## src/rtl/screen_pkg.sv

```systemverilog
// Shared constants and state encoding for the column-height screen renderers.
package screen_pkg;

    localparam int COLS    = 160;
    localparam int ROWS    = 120;
    localparam int H_SHIFT = 2;
    localparam int X_W     = 8;
    localparam int Y_W     = 7;
    localparam int ADDR_W  = 10;
    localparam int HGT_W   = 9;
    localparam int COL_W   = 3;

    localparam logic [COL_W-1:0] FG = 3'b010;
    localparam logic [COL_W-1:0] BG = 3'b000;

    localparam logic [X_W-1:0] LAST_COL = X_W'(COLS - 1);
    localparam logic [Y_W-1:0] LAST_ROW = Y_W'(ROWS - 1);
    localparam logic [Y_W-1:0] ROWS_Y   = Y_W'(ROWS);

    typedef enum logic [2:0] {
        IDLE    = 3'd0,
        FETCH   = 3'd1,
        CAPTURE = 3'd2,
        DRAW    = 3'd3,
        FINISH  = 3'd4
    } state_t;

endpackage

```

## src/rtl/col_height_scale.sv

```systemverilog
// Maps a raw 9-bit RAM height onto a screen-row count, saturating at ROWS.
module col_height_scale
    import screen_pkg::*;
(
    input  logic [HGT_W-1:0] ram_q,
    output logic [Y_W-1:0]   h
);

    logic [HGT_W-1:0] shifted;

    always_comb begin
        shifted = ram_q >> H_SHIFT;
        h = (shifted > HGT_W'(ROWS)) ? ROWS_Y : shifted[Y_W-1:0];
    end

endmodule

```

## src/rtl/screen_plotter.sv

```systemverilog
// Streams one full frame of column-height bars into the vga_adapter, one pixel per cycle,
// repainting every pixel so no separate clear pass is needed.
module screen_plotter
    import screen_pkg::*;
(
    input  logic              clock,
    input  logic              reset,
    input  logic              start,
    input  logic [ADDR_W-1:0] base_addr,
    output logic [ADDR_W-1:0] ram_addr,
    input  logic [HGT_W-1:0]  ram_q,
    output logic [X_W-1:0]    x,
    output logic [Y_W-1:0]    y,
    output logic [COL_W-1:0]  colour,
    output logic              plot,
    output logic              busy,
    output logic              done
);

    state_t            state, state_n;
    logic [ADDR_W-1:0] base, base_n;
    logic [X_W-1:0]    col, col_n;
    logic [Y_W-1:0]    row, row_n;
    logic [Y_W-1:0]    h, h_n, h_scaled;
    logic              fill_n;

    col_height_scale u_scale (
        .ram_q (ram_q),
        .h     (h_scaled)
    );

    always_comb begin
        state_n = state;
        base_n  = base;
        col_n   = col;
        row_n   = row;
        h_n     = h;
        case (state)
            IDLE: begin
                if (start) begin
                    base_n  = base_addr;
                    col_n   = '0;
                    state_n = FETCH;
                end
            end
            FETCH: state_n = CAPTURE;
            CAPTURE: begin
                h_n     = h_scaled;
                row_n   = '0;
                state_n = DRAW;
            end
            DRAW: begin
                if (row == LAST_ROW) begin
                    if (col == LAST_COL) begin
                        state_n = FINISH;
                    end else begin
                        col_n   = col + 1'b1;
                        state_n = FETCH;
                    end
                end else begin
                    row_n = row + 1'b1;
                end
            end
            FINISH:  state_n = IDLE;
            default: state_n = IDLE;
        endcase
        // A row is filled when it lies within the bottom h rows of the column.
        fill_n = ({1'b0, row_n} >= ({1'b0, ROWS_Y} - {1'b0, h_n}));
    end

    // Outputs are registered from the next-state values so they line up with the state they describe.
    always_ff @(posedge clock) begin
        if (reset) begin
            state    <= IDLE;
            base     <= '0;
            col      <= '0;
            row      <= '0;
            h        <= '0;
            ram_addr <= '0;
            x        <= '0;
            y        <= '0;
            colour   <= BG;
            plot     <= 1'b0;
            busy     <= 1'b0;
            done     <= 1'b0;
        end else begin
            state <= state_n;
            base  <= base_n;
            col   <= col_n;
            row   <= row_n;
            h     <= h_n;
            if (state_n == FETCH) begin
                ram_addr <= base_n + ADDR_W'(col_n);
            end
            plot <= (state_n == DRAW);
            if (state_n == DRAW) begin
                x      <= col_n;
                y      <= row_n;
                colour <= fill_n ? FG : BG;
            end
            done <= (state_n == FINISH);
            busy <= (state_n != IDLE);
        end
    end

endmodule

```

## config.mk

```make
export PLATFORM = asap7
export DESIGN_NAME = screen_plotter
export DESIGN_NICKNAME = d
export VERILOG_FILES = /design/src/rtl/screen_pkg.sv /design/src/rtl/col_height_scale.sv /design/src/rtl/screen_plotter.sv
export SDC_FILE = /design/constraint.sdc
export NUM_CORES = 1
export LEC_CHECK = 0
export ABC_AREA = 1
export BUFFER_PORTS_ARGS = -buffer_cell BUFx2_ASAP7_75t_R
export CORE_ASPECT_RATIO = 0.6
export CORE_MARGIN = 1.5
export CORE_UTILIZATION = 59
export CORNER = BC
export DETAILED_ROUTE_END_ITERATION = 7
export PLACE_DENSITY = 0.82
export SLEW_MARGIN = 20
export SYNTH_ARGS = -nofsm -noshare
export SYNTH_HDL_FRONTEND = slang
export SYNTH_SLANG_ARGS = --single-unit
```

## constraint.sdc

```tcl
# times in ps, capacitances in fF
create_clock -name clock -period 355 [get_ports clock]
set_input_delay 53.25 -clock clock [delete_from_list [all_inputs] [get_ports clock]]
set_output_delay 53.25 -clock clock [all_outputs]
set_load 5 [all_outputs]
```

* Word-level counts from Yosys, hierarchy flattened *
Index checks and enable logic that the tools add are counted.

cells by class
  reduce and logical (&&, ||, !) cells = 2
  $add $sub $neg = 4
  magnitude comparators = 2
  muxes and demuxes = 15
  multipliers = 0
  equal/unequal tests = 8
  shift-type cells = 0
  div/mod/pow operators = 0
  bitwise operators = 0

operators by type and width
  cell                                                                    number
  8-bit two-way mux                                                       3
  7-bit two-way mux                                                       3
  10-bit two-way mux                                                      2
  8-bit case mux with 2 select lines                                      1
  7-bit case mux with 2 select lines                                      1
  3-bit case mux with 4 select lines                                      1
  10-bit by 8-bit adder with 10-bit output                                1
  3-bit by 2-bit equality test with 1-bit output (second input constant)  3
  3-bit two-way mux                                                       3
  8-bit by 1-bit adder with 8-bit output (second input constant)          1
  8-bit equality test (second input constant)                             1
  7-bit by 8-bit greater-or-equal comparator with 1-bit output            1
  7-bit by 7-bit subtractor with 8-bit output (first input constant)      1
  7-bit by 1-bit adder with 7-bit output (second input constant)          1
  7-bit equality test (second input constant)                             1
  7-bit > comparator (second input constant)                              1
  3-bit by 1-bit equality test with 1-bit output (second input constant)  2
  3-bit equality test (second input constant)                             1
  3-bit logical NOT                                                       1
  3-bit nonzero test                                                      1
  2-bit two-way mux                                                       1

word-level totals
  memories = 0
  latch bits = 0
  bits in read-only memories = 0
  word-level logic and storage cells = 43
  register bits after elaboration = 66
  output and inout bits = 31
  memory bits (writable) = 0
  input bits = 22

* Longest topological paths before layout *
Gate-level depths: netlist of run 1.

  depth after elaboration = 6
  gate-level depth with buffers = 17

* Hierarchy *
Synthesis of run 1 repeated with hierarchy kept, for this count alone.

unflattened totals
  cell total of the unflattened synthesis = 468
  area total of the unflattened synthesis = 56.425 µm²

by module, submodules not included
  module            seq. area each (µm²)  cells each  area an instance (µm²)  instances
  screen_plotter    18.371                456         55.360                  1
  col_height_scale  0.000                 12          1.064                   1

* Worst setup path after synthesis of run 1 *
OpenSTA, ideal clock, no wires.

  kind = register -> register
  start = reg row[3]
  end = reg ram_addr[6]
  cell stages (with the launch flop) = 15
  slack = 73.4 ps
  data arrival time = 266.6 ps
  required time = 339.9 ps
  path through = DFFHQNx1 -> INVx2 -> NOR2x1 -> NAND2x1 -> NOR2x2 -> NAND2x1 -> OAI21x1 -> AOI21x1 -> FAx1 -> INVx1 -> OAI21x1 -> AOI21x1 -> AO21x1 -> XNOR2x1 -> OA21x2

between the ends
  longest elaborated chain between the ends = 4
  elaborated cells between the ends (all ways) = 7
  classes of those cells = add/sub: 1; eq/ne: 2; mux: 4

RTL lines
  what                                                                                                        line                                        source
  start, declared                                                                                             screen_plotter.sv:23                        logic [Y_W-1:0] row, row_n;
  start signal, assigned                                                                                      screen_plotter.sv:90                        row <= row_n;
  7-bit equality test (*)                                                                                     screen_plotter.sv:53                        if (row == LAST_ROW) begin
  8-bit two-way mux or 3-bit two-way mux (tied branches)                                                      screen_plotter.sv:53
  8-bit case mux with 2 select lines or 3-bit case mux with 4 select lines (tied branches)                    screen_plotter.sv:38                        case (state)
  10-bit by 8-bit adder with 10-bit output or 3-bit by 1-bit equality test with 1-bit output (tied branches)  screen_plotter.sv:93, screen_plotter.sv:92
  end signal, assigned                                                                                        screen_plotter.sv:93                        ram_addr <= base_n + ADDR_W'(col_n);
  end, declared                                                                                               screen_plotter.sv:10                        output logic [ADDR_W-1:0] ram_addr,

Every way passes the cells marked *; elsewhere a longest branch is shown, timed or not.
A chain may end at the register's enable or synchronous reset.

* Worst setup path after layout of run 1 *
  start = reg col[0]
  end = reg ram_addr[8]

between the ends
  longest elaborated chain between the ends = 5
  elaborated cells between the ends (all ways) = 11
  classes of those cells = add/sub: 2; eq/ne: 2; mux: 7

RTL lines
  what                                                                           line                                        source
  start, declared                                                                screen_plotter.sv:22                        logic [X_W-1:0] col, col_n;
  start signal, assigned                                                         screen_plotter.sv:89                        col <= col_n;
  8-bit by 1-bit adder with 8-bit output or 8-bit equality test (tied branches)  screen_plotter.sv:57, screen_plotter.sv:54
  8-bit two-way mux (*)                                                          screen_plotter.sv:54                        if (col == LAST_COL) begin
  8-bit two-way mux (*)                                                          screen_plotter.sv:53
  8-bit case mux with 2 select lines (*)                                         screen_plotter.sv:38
  net col_n[1]                                                                   screen_plotter.sv:22
  10-bit by 8-bit adder with 10-bit output (*)                                   screen_plotter.sv:93

The timed path passes the listed nets; every way through them passes the cells marked *.

==> results of run 1 <==
[registers in the layout, summed over array words and instances, names as in the netlist, 2 cells and up]
register  flops
base         10
col           8
h             7
ram_addr     10
row           7
state         2
x             8
y             7
[report_power, final]
group	internal (mW)	switching [mW]	total [mW]
Combinational	0.0929	0.146	0.239
Clock	0.144	0.0992	0.243
Sequential	0.307	0.0106	0.318
[area by class of cell]
cell class              count  area [um^2]  share of cell area [%]
multi-input cells         336         36.0                    54.5
flip-flops and latches     63         18.4                    27.8
inverters                  90         4.01                    6.07
repair buffers             53         3.94                    5.96
clock buffers              14         1.97                    2.98
well taps                  56         1.63                    2.47
tie cells                   2       0.0875                   0.132
clock inverters             1       0.0729                   0.110
[placed cells by master, fill, tap and decap left out, types with 9 or more instances in the layout]
cell type,count
BUFx4,9
INVx1,85
NOR2x2,10
AO21x1,30
OAI21x1,35
NOR2x1,67
AOI21x1,42
AND3x1,12
NAND2x1,32
BUFx2,50
NAND2x2,9
DFFHQNx1,63
OA21x2,33
AND2x2,21
[worst register-to-register path, delay by kind of cell, from the launching register on]
kind	cells	stage delay (ps)
and+or+nand+nor	4	79
AOI/OAI and AO/OA	6	73
DFF	1	62
buffers and inverters	3	47
adders and majority gates	1	27
xor gates and xnor gates	1	19
[per-stage QoR]
stage          instances  area [um^2]
2_1_floorplan        516         60.6
3_3_place_gp         600         64.0
3_5_place_dp         600         64.0
4_1_cts              615         66.0
5_1_grt              615         66.0
6_report             615         66.0
[logic make-up after synthesis]
kind of cell	count (synthesis)	share of synthesized area (%)
AND/OR/NAND/NOR	174	29.2
AO/OA/AOI/OAI	149	26.6
buffers and inverters	115	10.2
flip-flops	63	30.3
XOR/XNOR	12	3.23
adder cells (fa/ha/maj)	1	0.337
other	1	0.0722
[worst paths after layout]
path,end,cells after the start
worst min-delay path,h[5],4
worst min register to register,ram_addr[1],1
worst max register to register,ram_addr[8],15
worst max-delay path,ram_addr[8],15
[layer usage]
layer / vias to the layer above / GRT usage, % / share of wire (%)
M1: 1692 / - / -
M2: 2168 / 21.4 / 43
M3: 232 / 14.2 / 42
M4: 42 / 3.37 / 13
M5: 0 / 2.02 / 2.6
M6: 0 / 0 / 0
M7: - / 0 / 0
==> results.json, run 1 <==
{
  "hold_class": "in2reg",
  "skew_ps": 2.46,
  "cts_max_path_buffers": 2,
  "yosys-top-cells-count": "INVx1 (85), NOR2x1 (67), DFFHQNx1 (63)",
  "drt-m2-wl_um": 501,
  "grt_max_degree": 33,
  "cp_cell_sequence": "NOR2x2, NAND2x2, INVx1, AOI21x1, OAI21x1, AOI21x1, INVx1, FAx1, INVx1, OAI21x1, AOI21x1, NAND3x2, NAND2x2, XOR2x1, AOI21x1",
  "fin_nets": 578,
  "max_freq_mhz": 3190,
  "cts_hold_buf": 0,
  "rsz0062_at_grt": "false",
  "outcome": "completed",
  "coreArea_um2": 98.4,
  "crit_start": "col[0]",
  "crit_family": "simple AND/OR/NAND/NOR gates",
  "p_per_area_mw_per_mm2": 12100,
  "wl_um": 1160,
  "cts_tree": "built",
  "fin_crit_sh_pct": 88.4,
  "synth_cell_types": 32,
  "grt_pass1_vias": 3827,
  "dpl_worst_slack_ps": 40.3,
  "path_buf_inv": 3,
  "dr_wl_m3_um": 482,
  "fillers": 531,
  "pin_count": 53,
  "dp_hpwl_um": 882,
  "dr_total_vias": 4134,
  "htreeDepth": 3,
  "clkTransAtPathRegs_ps": 16,
  "holdCritStartpoint": "ram_q[7]",
  "cp-end-kind": "flop",
  "drc": 0,
  "crit_path_start_kind": "flop",
  "synth_cells": 515,
  "synth-main-ff-cell": "DFFHQNx1",
  "cts_setup_buffers": 0,
  "ys_warn_count": 1,
  "synth_seq_area_share_pct": 30.3,
  "critPathKind": "reg2reg",
  "worstPathRequired_ps": 394,
  "place.port_buffers": 48,
  "die_area_um2": 174,
  "relSlewSlack_pct": 50.4,
  "dr.pass1.iters": 3,
  "rows": 28,
  "total_power_uw": 800,
  "clk_latency_ps": 46,
  "ir_worst_vdd_mv": 2.59,
  "crit_path_top_delay_cell": "DFFHQNx1",
  "ys_seq_elements": 63,
  "async_reset_ff_share_pct": 0,
  "avgViaCountPerCell": 6.72,
  "die_h_um": 10.8,
  "fin_ws_ps": 41.3,
  "drt_iter0_markers": 39,
  "clock_sinks": 63,
  "routed-wl-m4_um": 146,
  "r2r_slack_ps": 41,
  "synth_largest_area_cell": "DFFHQNx1",
  "wl_per_cell_um": 1.89,
  "yosysMostFrequentCell": "INVx1",
  "synth_area_leaders": "DFFHQNx1 (30%), NOR2x1 (9.7%), AOI21x1 (8.1%)",
  "r2r_start": "col[0]",
  "cts-resized-gates": 0,
  "crit_fanout": 6,
  "worst_slew_pin_slew_ps": 159,
  "slew_viol_final": 0,
  "grt_usage_pct": 8.37,
  "cts_made_buffers": 9,
  "cpPeakStageDelay_ps": 62,
  "fin_setup_tns_ps": 0,
  "whs_ps": 32.9,
  "fin_crit_ps": 314,
  "grt_first_pass_wirelength_um": 1910,
  "p_leak_nw": 41.0,
  "area_growth_pct": 9.08,
  "die_x_um": 16.1,
  "gp_congestion": 0.546,
  "hold_viol_final": 0,
  "setup_violations": 0,
  "path_common_cell": "AOI21x1",
  "insertedDiodeCount": 0,
  "final_util_pct": 67.1,
  "syn-cell-area_um2": 60.6,
  "grt_overflow": 0,
  "ctsRootBufferMaster": "BUFx4",
  "yosys.area.top_type_share_pct": 30.3,
  "layout-drive-gt1-share_pct": 30.8,
  "drv_cap": 0,
  "ant_nets": 0,
  "syn_area_per_cell_um2": 0.118,
  "worstPathArrival_ps": 353,
  "start_util_pct": 61.5
}
No activity file was read; power rests on OpenSTA's default activity.
==> inputs of run 2 (changes only) <==
--- a/config.mk
+++ b/config.mk
@@ -7,8 +7,7 @@
 export LEC_CHECK = 0
 export ABC_AREA = 1
 export BUFFER_PORTS_ARGS = -buffer_cell BUFx2_ASAP7_75t_R
-export CORE_ASPECT_RATIO = 0.6
-export CORE_MARGIN = 1.5
+export CORE_ASPECT_RATIO = 0.7
 export CORE_UTILIZATION = 59
 export CORNER = BC
 export DETAILED_ROUTE_END_ITERATION = 7
==> run 2 against run 1 <==
Critical path depth decreased by 2. Non-clock buffer count unchanged. Via count increased by 1.2%. Global-route usage increased by 1.4 points. First-iteration DRC count increased by 82%. Worst setup slack improved by 0.43 ps. Die area decreased by 15%. Maximum frequency increased by 0.14%. Clock power increased by 20%. Total power increased by 5.9%. Critical endpoint is now ram_addr[6].
==> results.json, run 2 (synthesis results as in run 1) <==
{
  "fin_crit_ps": 313,
  "grt_overflow": 0,
  "crit_start": "state[1]",
  "outcome": "completed",
  "die_area_um2": 148,
  "fillers": 544,
  "dr.pass1.iters": 4,
  "drv_cap": 0,
  "htreeDepth": 3,
  "wl_um": 1100,
  "worstPathRequired_ps": 394,
  "r2r_start": "state[1]",
  "coreArea_um2": 101,
  "dp_hpwl_um": 834,
  "final_cell_mix": "INVx1 (85), NOR2x1 (67), DFFHQNx1 (63)",
  "critPathKind": "reg2reg",
  "start_util_pct": 60.1,
  "place.port_buffers": 48,
  "fin_setup_tns_ps": 0,
  "grt_pass1_vias": 3927,
  "clkTransAtPathRegs_ps": 18,
  "insertedDiodeCount": 0,
  "fin_crit_sh_pct": 88.3,
  "holdPathStages": 4,
  "grt_max_degree": 33,
  "grt_usage_pct": 9.78,
  "cts_setup_buffers": 0,
  "hold_class": "in2reg",
  "final_common_cell": "INVx1",
  "hold_viol_final": 0,
  "p_leak_nw": 41.6,
  "dpl_cell_area_um2": 64.2,
  "wl_per_cell_um": 1.77,
  "clk_latency_ps": 47,
  "max_freq_mhz": 3190,
  "reg_top3": "base x10, ram_addr x10",
  "cts-resized-gates": 0,
  "reg2reg_depth": 13,
  "cts_made_buffers": 9,
  "relSlewSlack_pct": 51.6,
  "stdcell_area_um2": 66.7,
  "layout-drive-gt1-share_pct": 30.9,
  "holdCritStartpoint": "base_addr[9]",
  "ir_worst_vdd_mv": 3.09,
  "grt_first_pass_wirelength_um": 1840,
  "area_growth_pct": 10.2,
  "cts_tree": "built",
  "die_h_um": 10.5,
  "fin_nets": 578,
  "rows": 31,
  "clock_sinks": 63,
  "cts_hold_buf": 0,
  "cp-end-kind": "flop",
  "ctsRootBufferMaster": "BUFx4",
  "drc": 0,
  "ant_nets": 0,
  "gp_congestion": 0.573,
  "p_per_area_mw_per_mm2": 12700,
  "crit_fanout": 13,
  "rsz0062_at_grt": "false",
  "worstPathArrival_ps": 352,
  "dr_total_vias": 4184,
  "die_x_um": 14.1,
  "worst_slew_pin_slew_ps": 155,
  "cts_max_path_buffers": 2,
  "pin_count": 53,
  "skew_ps": 2.86,
  "drt_iter0_markers": 71,
  "total_power_uw": 847,
  "setup_violations": 0,
  "slew_viol_final": 0,
  "avgViaCountPerCell": 6.73,
  "crit_path_start_kind": "flop"
}
-- run 2: cell types whose count changed in the layout (fill, tap and decap cells not counted) --
| cell | change |
|---|---|
| BUFx2 | -1 |
| BUFx24 | +1 |
| BUFx4f | +1 |
| INVx3 | -1 |
| INVx5 | +1 |
-- run 2: critical path: stages, from the launching register on --
cell and delay, ps:
DFFHQNx1 57, INVx1 12, NAND2x1 21, NOR2x2 34, NOR2x1 19, NAND2x1 15, AOI21x1 21, FAx1 24
INVx1 14, OAI21x1 10, AOI21x1 20, AO21x1 19, XNOR2x1 16, OA21x2 17
-- run 2: routing by layer --
layer	track usage (%)	routed length, um	vias up
M7	0	0	-
M6	0	0	0
M5	2.54	30	0
M4	3.78	141	39
M3	17.6	483	246
M2	24.0	448	2209
M1	-	-	1690
-- run 2: worst paths after layout --
| path | slack (ps) | end |
|---|---|---|
| setup reg to reg | 42 | ram_addr[6] |
| hold / removal | 32 | base[9] |
| hold reg to reg | 38 | ram_addr[1] |
| setup / recovery | 42 | ram_addr[6] |
-- run 2: report_power, final --
group	leakage [nW]	switching [mW]	internal [mW]
combinational	29.0	0.144	0.0929
clock	2.27	0.106	0.185
sequential	10.3	0.0106	0.307
total	41.6	0.262	0.585
-- run 2: cell type report --
type	count	area, um^2	area share, %
repair buffers	53	3.94	5.90
clock buffers	15	2.45	3.67
well taps	62	1.81	2.71
flip-flops and latches	63	18.4	27.5
multi-input cells	336	36.0	53.9
inverters	90	4.01	6.01
clock inverters	1	0.102	0.153
tie cells	2	0.0875	0.131
-- run 2: stage by stage --
step / hold WS, ps / utilization (%) / cells / setup slack, ps
2_1_floorplan: 35.1 / - / 516 / 73.4
3_3_place_gp: 36.0 / 63.7 / 606 / 46.1
3_5_place_dp: 37.9 / 63.7 / 606 / 41.3
4_1_cts: 32.1 / 66.2 / 622 / 43.4
5_1_grt: 30.7 / 66.2 / 622 / 27.7
6_report: 32.3 / 66.2 / 622 / 41.7
==> inputs of run 3 (changes only) <==
--- a/config.mk
+++ b/config.mk
@@ -11,7 +11,8 @@
 export CORE_UTILIZATION = 59
 export CORNER = BC
 export DETAILED_ROUTE_END_ITERATION = 7
-export PLACE_DENSITY = 0.82
+export PLACE_DENSITY = 0.81
+export REMOVE_ABC_BUFFERS = 1
 export SLEW_MARGIN = 20
 export SYNTH_ARGS = -nofsm -noshare
 export SYNTH_HDL_FRONTEND = slang
==> run 3 against run 2 <==
Register-to-register slack hardly changed. Via count is 1.8% lower. Global-route usage is 0.57 points lower. Worst hold slack better by 1.0 ps. First-iteration DRC count is 31% lower. Cell count is 0.16% higher. Sequential power hardly changed. Routed wire length is 5.6% lower. Clock-buffer cell count is 1 lower. Clock power is 12% lower. Critical endpoint is now ram_addr[8]. Largest power group unchanged.
==> results.json, run 3 (synthesis results as in run 1) <==
{
  "dpl_worst_slack_ps": 43.0,
  "dpl_cell_area_um2": 64.3,
  "crit_family": "simple AND/OR/NAND/NOR gates",
  "critPathKind": "reg2reg",
  "avgViaCountPerCell": 6.59,
  "dr.pass1.iters": 2,
  "die_h_um": 10.5,
  "die_x_um": 14.1,
  "cts_setup_buffers": 0,
  "grt_overflow": 0,
  "grt_usage_pct": 9.21,
  "slew_viol_final": 0,
  "cts_hold_buf": 0,
  "wl_per_cell_um": 1.67,
  "area_growth_pct": 9.82,
  "fin_nets": 579,
  "max_freq_mhz": 3190,
  "fin_crit_ps": 313,
  "final_common_cell": "INVx1",
  "hold_viol_final": 0,
  "r2r_start": "state[1]",
  "skew_ps": 3.06,
  "cts_max_path_buffers": 2,
  "stdcell_area_um2": 66.5,
  "dr_total_vias": 4107,
  "ant_nets": 0,
  "seq_area_um2": 18.4,
  "grt_pass1_vias": 3882,
  "dp_hpwl_um": 800,
  "fillers": 555,
  "p_per_area_mw_per_mm2": 12200,
  "netSwitchingPower_uw": 258,
  "crit_path_top_delay_cell": "DFFHQNx1",
  "total_power_uw": 810,
  "holdCritStartpoint": "ram_q[7]",
  "ctsRootBufferMaster": "BUFx4",
  "crit_path_start_kind": "flop",
  "final_cell_mix": "INVx1 (85), NOR2x1 (67), DFFHQNx1 (63)",
  "p_leak_nw": 41.4,
  "rows": 31,
  "cp-end-kind": "flop",
  "gp_congestion": 0.543,
  "worstPathRequired_ps": 394,
  "combPwrFrac_pct": 29.0,
  "drt_iter0_markers": 49,
  "fin_crit_sh_pct": 88.3,
  "insertedDiodeCount": 0,
  "internal_power_uw": 552,
  "rsz0062_at_grt": "false",
  "multi_input_area_um2": 36.0,
  "fin_setup_tns_ps": 0,
  "clk_latency_ps": 47,
  "htreeDepth": 3,
  "clock_sinks": 63,
  "p_clk_share_pct": 31.8,
  "worstPathArrival_ps": 352,
  "cts-resized-gates": 0,
  "start_util_pct": 60.1,
  "hold_class": "in2reg",
  "setup_violations": 0,
  "grt_max_degree": 33,
  "seqPwrFrac_pct": 39.2,
  "wl_um": 1040,
  "worst_slew_pin_slew_ps": 164,
  "cts_made_buffers": 9,
  "fin_ws_ps": 41.5,
  "path_buf_inv": 2,
  "drc": 0,
  "cts_tree": "built",
  "ir_worst_vdd_mv": 3.48,
  "cpPeakStageDelay_ps": 57,
  "drv_cap": 0,
  "relSlewSlack_pct": 48.7,
  "pin_count": 53,
  "reg_top3": "base x10, ram_addr x10",
  "crit_start": "state[1]",
  "place.port_buffers": 48,
  "sw_frac_of_total_pct": 31.8,
  "cp_cell_sequence": "INVx1, NAND2x1, NOR2x2, NOR2x1, INVx1, OR2x2, OAI21x1, XOR2x2, NOR2x2, NAND3x2, NAND2x2, XOR2x1, AOI21x1",
  "die_area_um2": 148,
  "outcome": "completed",
  "grt_first_pass_wirelength_um": 1750,
  "crit_fanout": 13,
  "layout-drive-gt1-share_pct": 31.0,
  "clkTransAtPathRegs_ps": 17,
  "coreArea_um2": 101
}
run 3: worst min-delay path, delay by kind of cell:
kind | cells | cell delay, ps
buffers and inverters | 1 | 12
AO/OA/AOI/OAI | 1 | 12
AND/OR/NAND/NOR | 2 | 14
run 3: worst paths after layout:
check                              endpoint  cells after the start  slack (ps)
worst min-delay path                   h[5]                      4          33
worst min register to register  ram_addr[1]                      1          36
worst max-delay path            ram_addr[8]                     13          42
worst max register to register  ram_addr[8]                     13          42
run 3: metal layers:
metal,routed length [um],GRT usage (%)
M2,457,22.9
M3,442,16.1
M4,108,3.42
M5,33,2.77
M6,0,0
M7,0,0
run 3: cell type report:
class,instances,area share [%]
flip-flops and latches,63,27.6
repair buffers,54,6.05
inverters,90,6.03
clock buffers,14,3.09
tie cells,2,0.132
clock inverters,2,0.263
well taps,62,2.72
multi-input cells,336,54.1
run 3: stage by stage:
stage | util (%) | std cells | hold slack, ps
after CTS | 66.0 | 623 | 31.6
after global placement | 63.8 | 607 | 36.2
after global routing | 66.0 | 623 | 32.6
after detailed placement | 63.8 | 607 | 36.4
final | 66.0 | 623 | 33.3
after floorplan | - | 491 | 35.1
run 3: power by group through the flow:
| stage | combinational (mW) | clock, mW | sequential, mW |
|---|---|---|---|
| after detailed placement | 0.236 | 0 | 0.327 |
| after floorplan | 0.188 | 0 | 0.327 |
| after global routing | 0.246 | 0.266 | 0.319 |
| after global placement | 0.234 | 0 | 0.327 |
| after CTS | 0.236 | 0.259 | 0.318 |
| final | 0.235 | 0.258 | 0.318 |
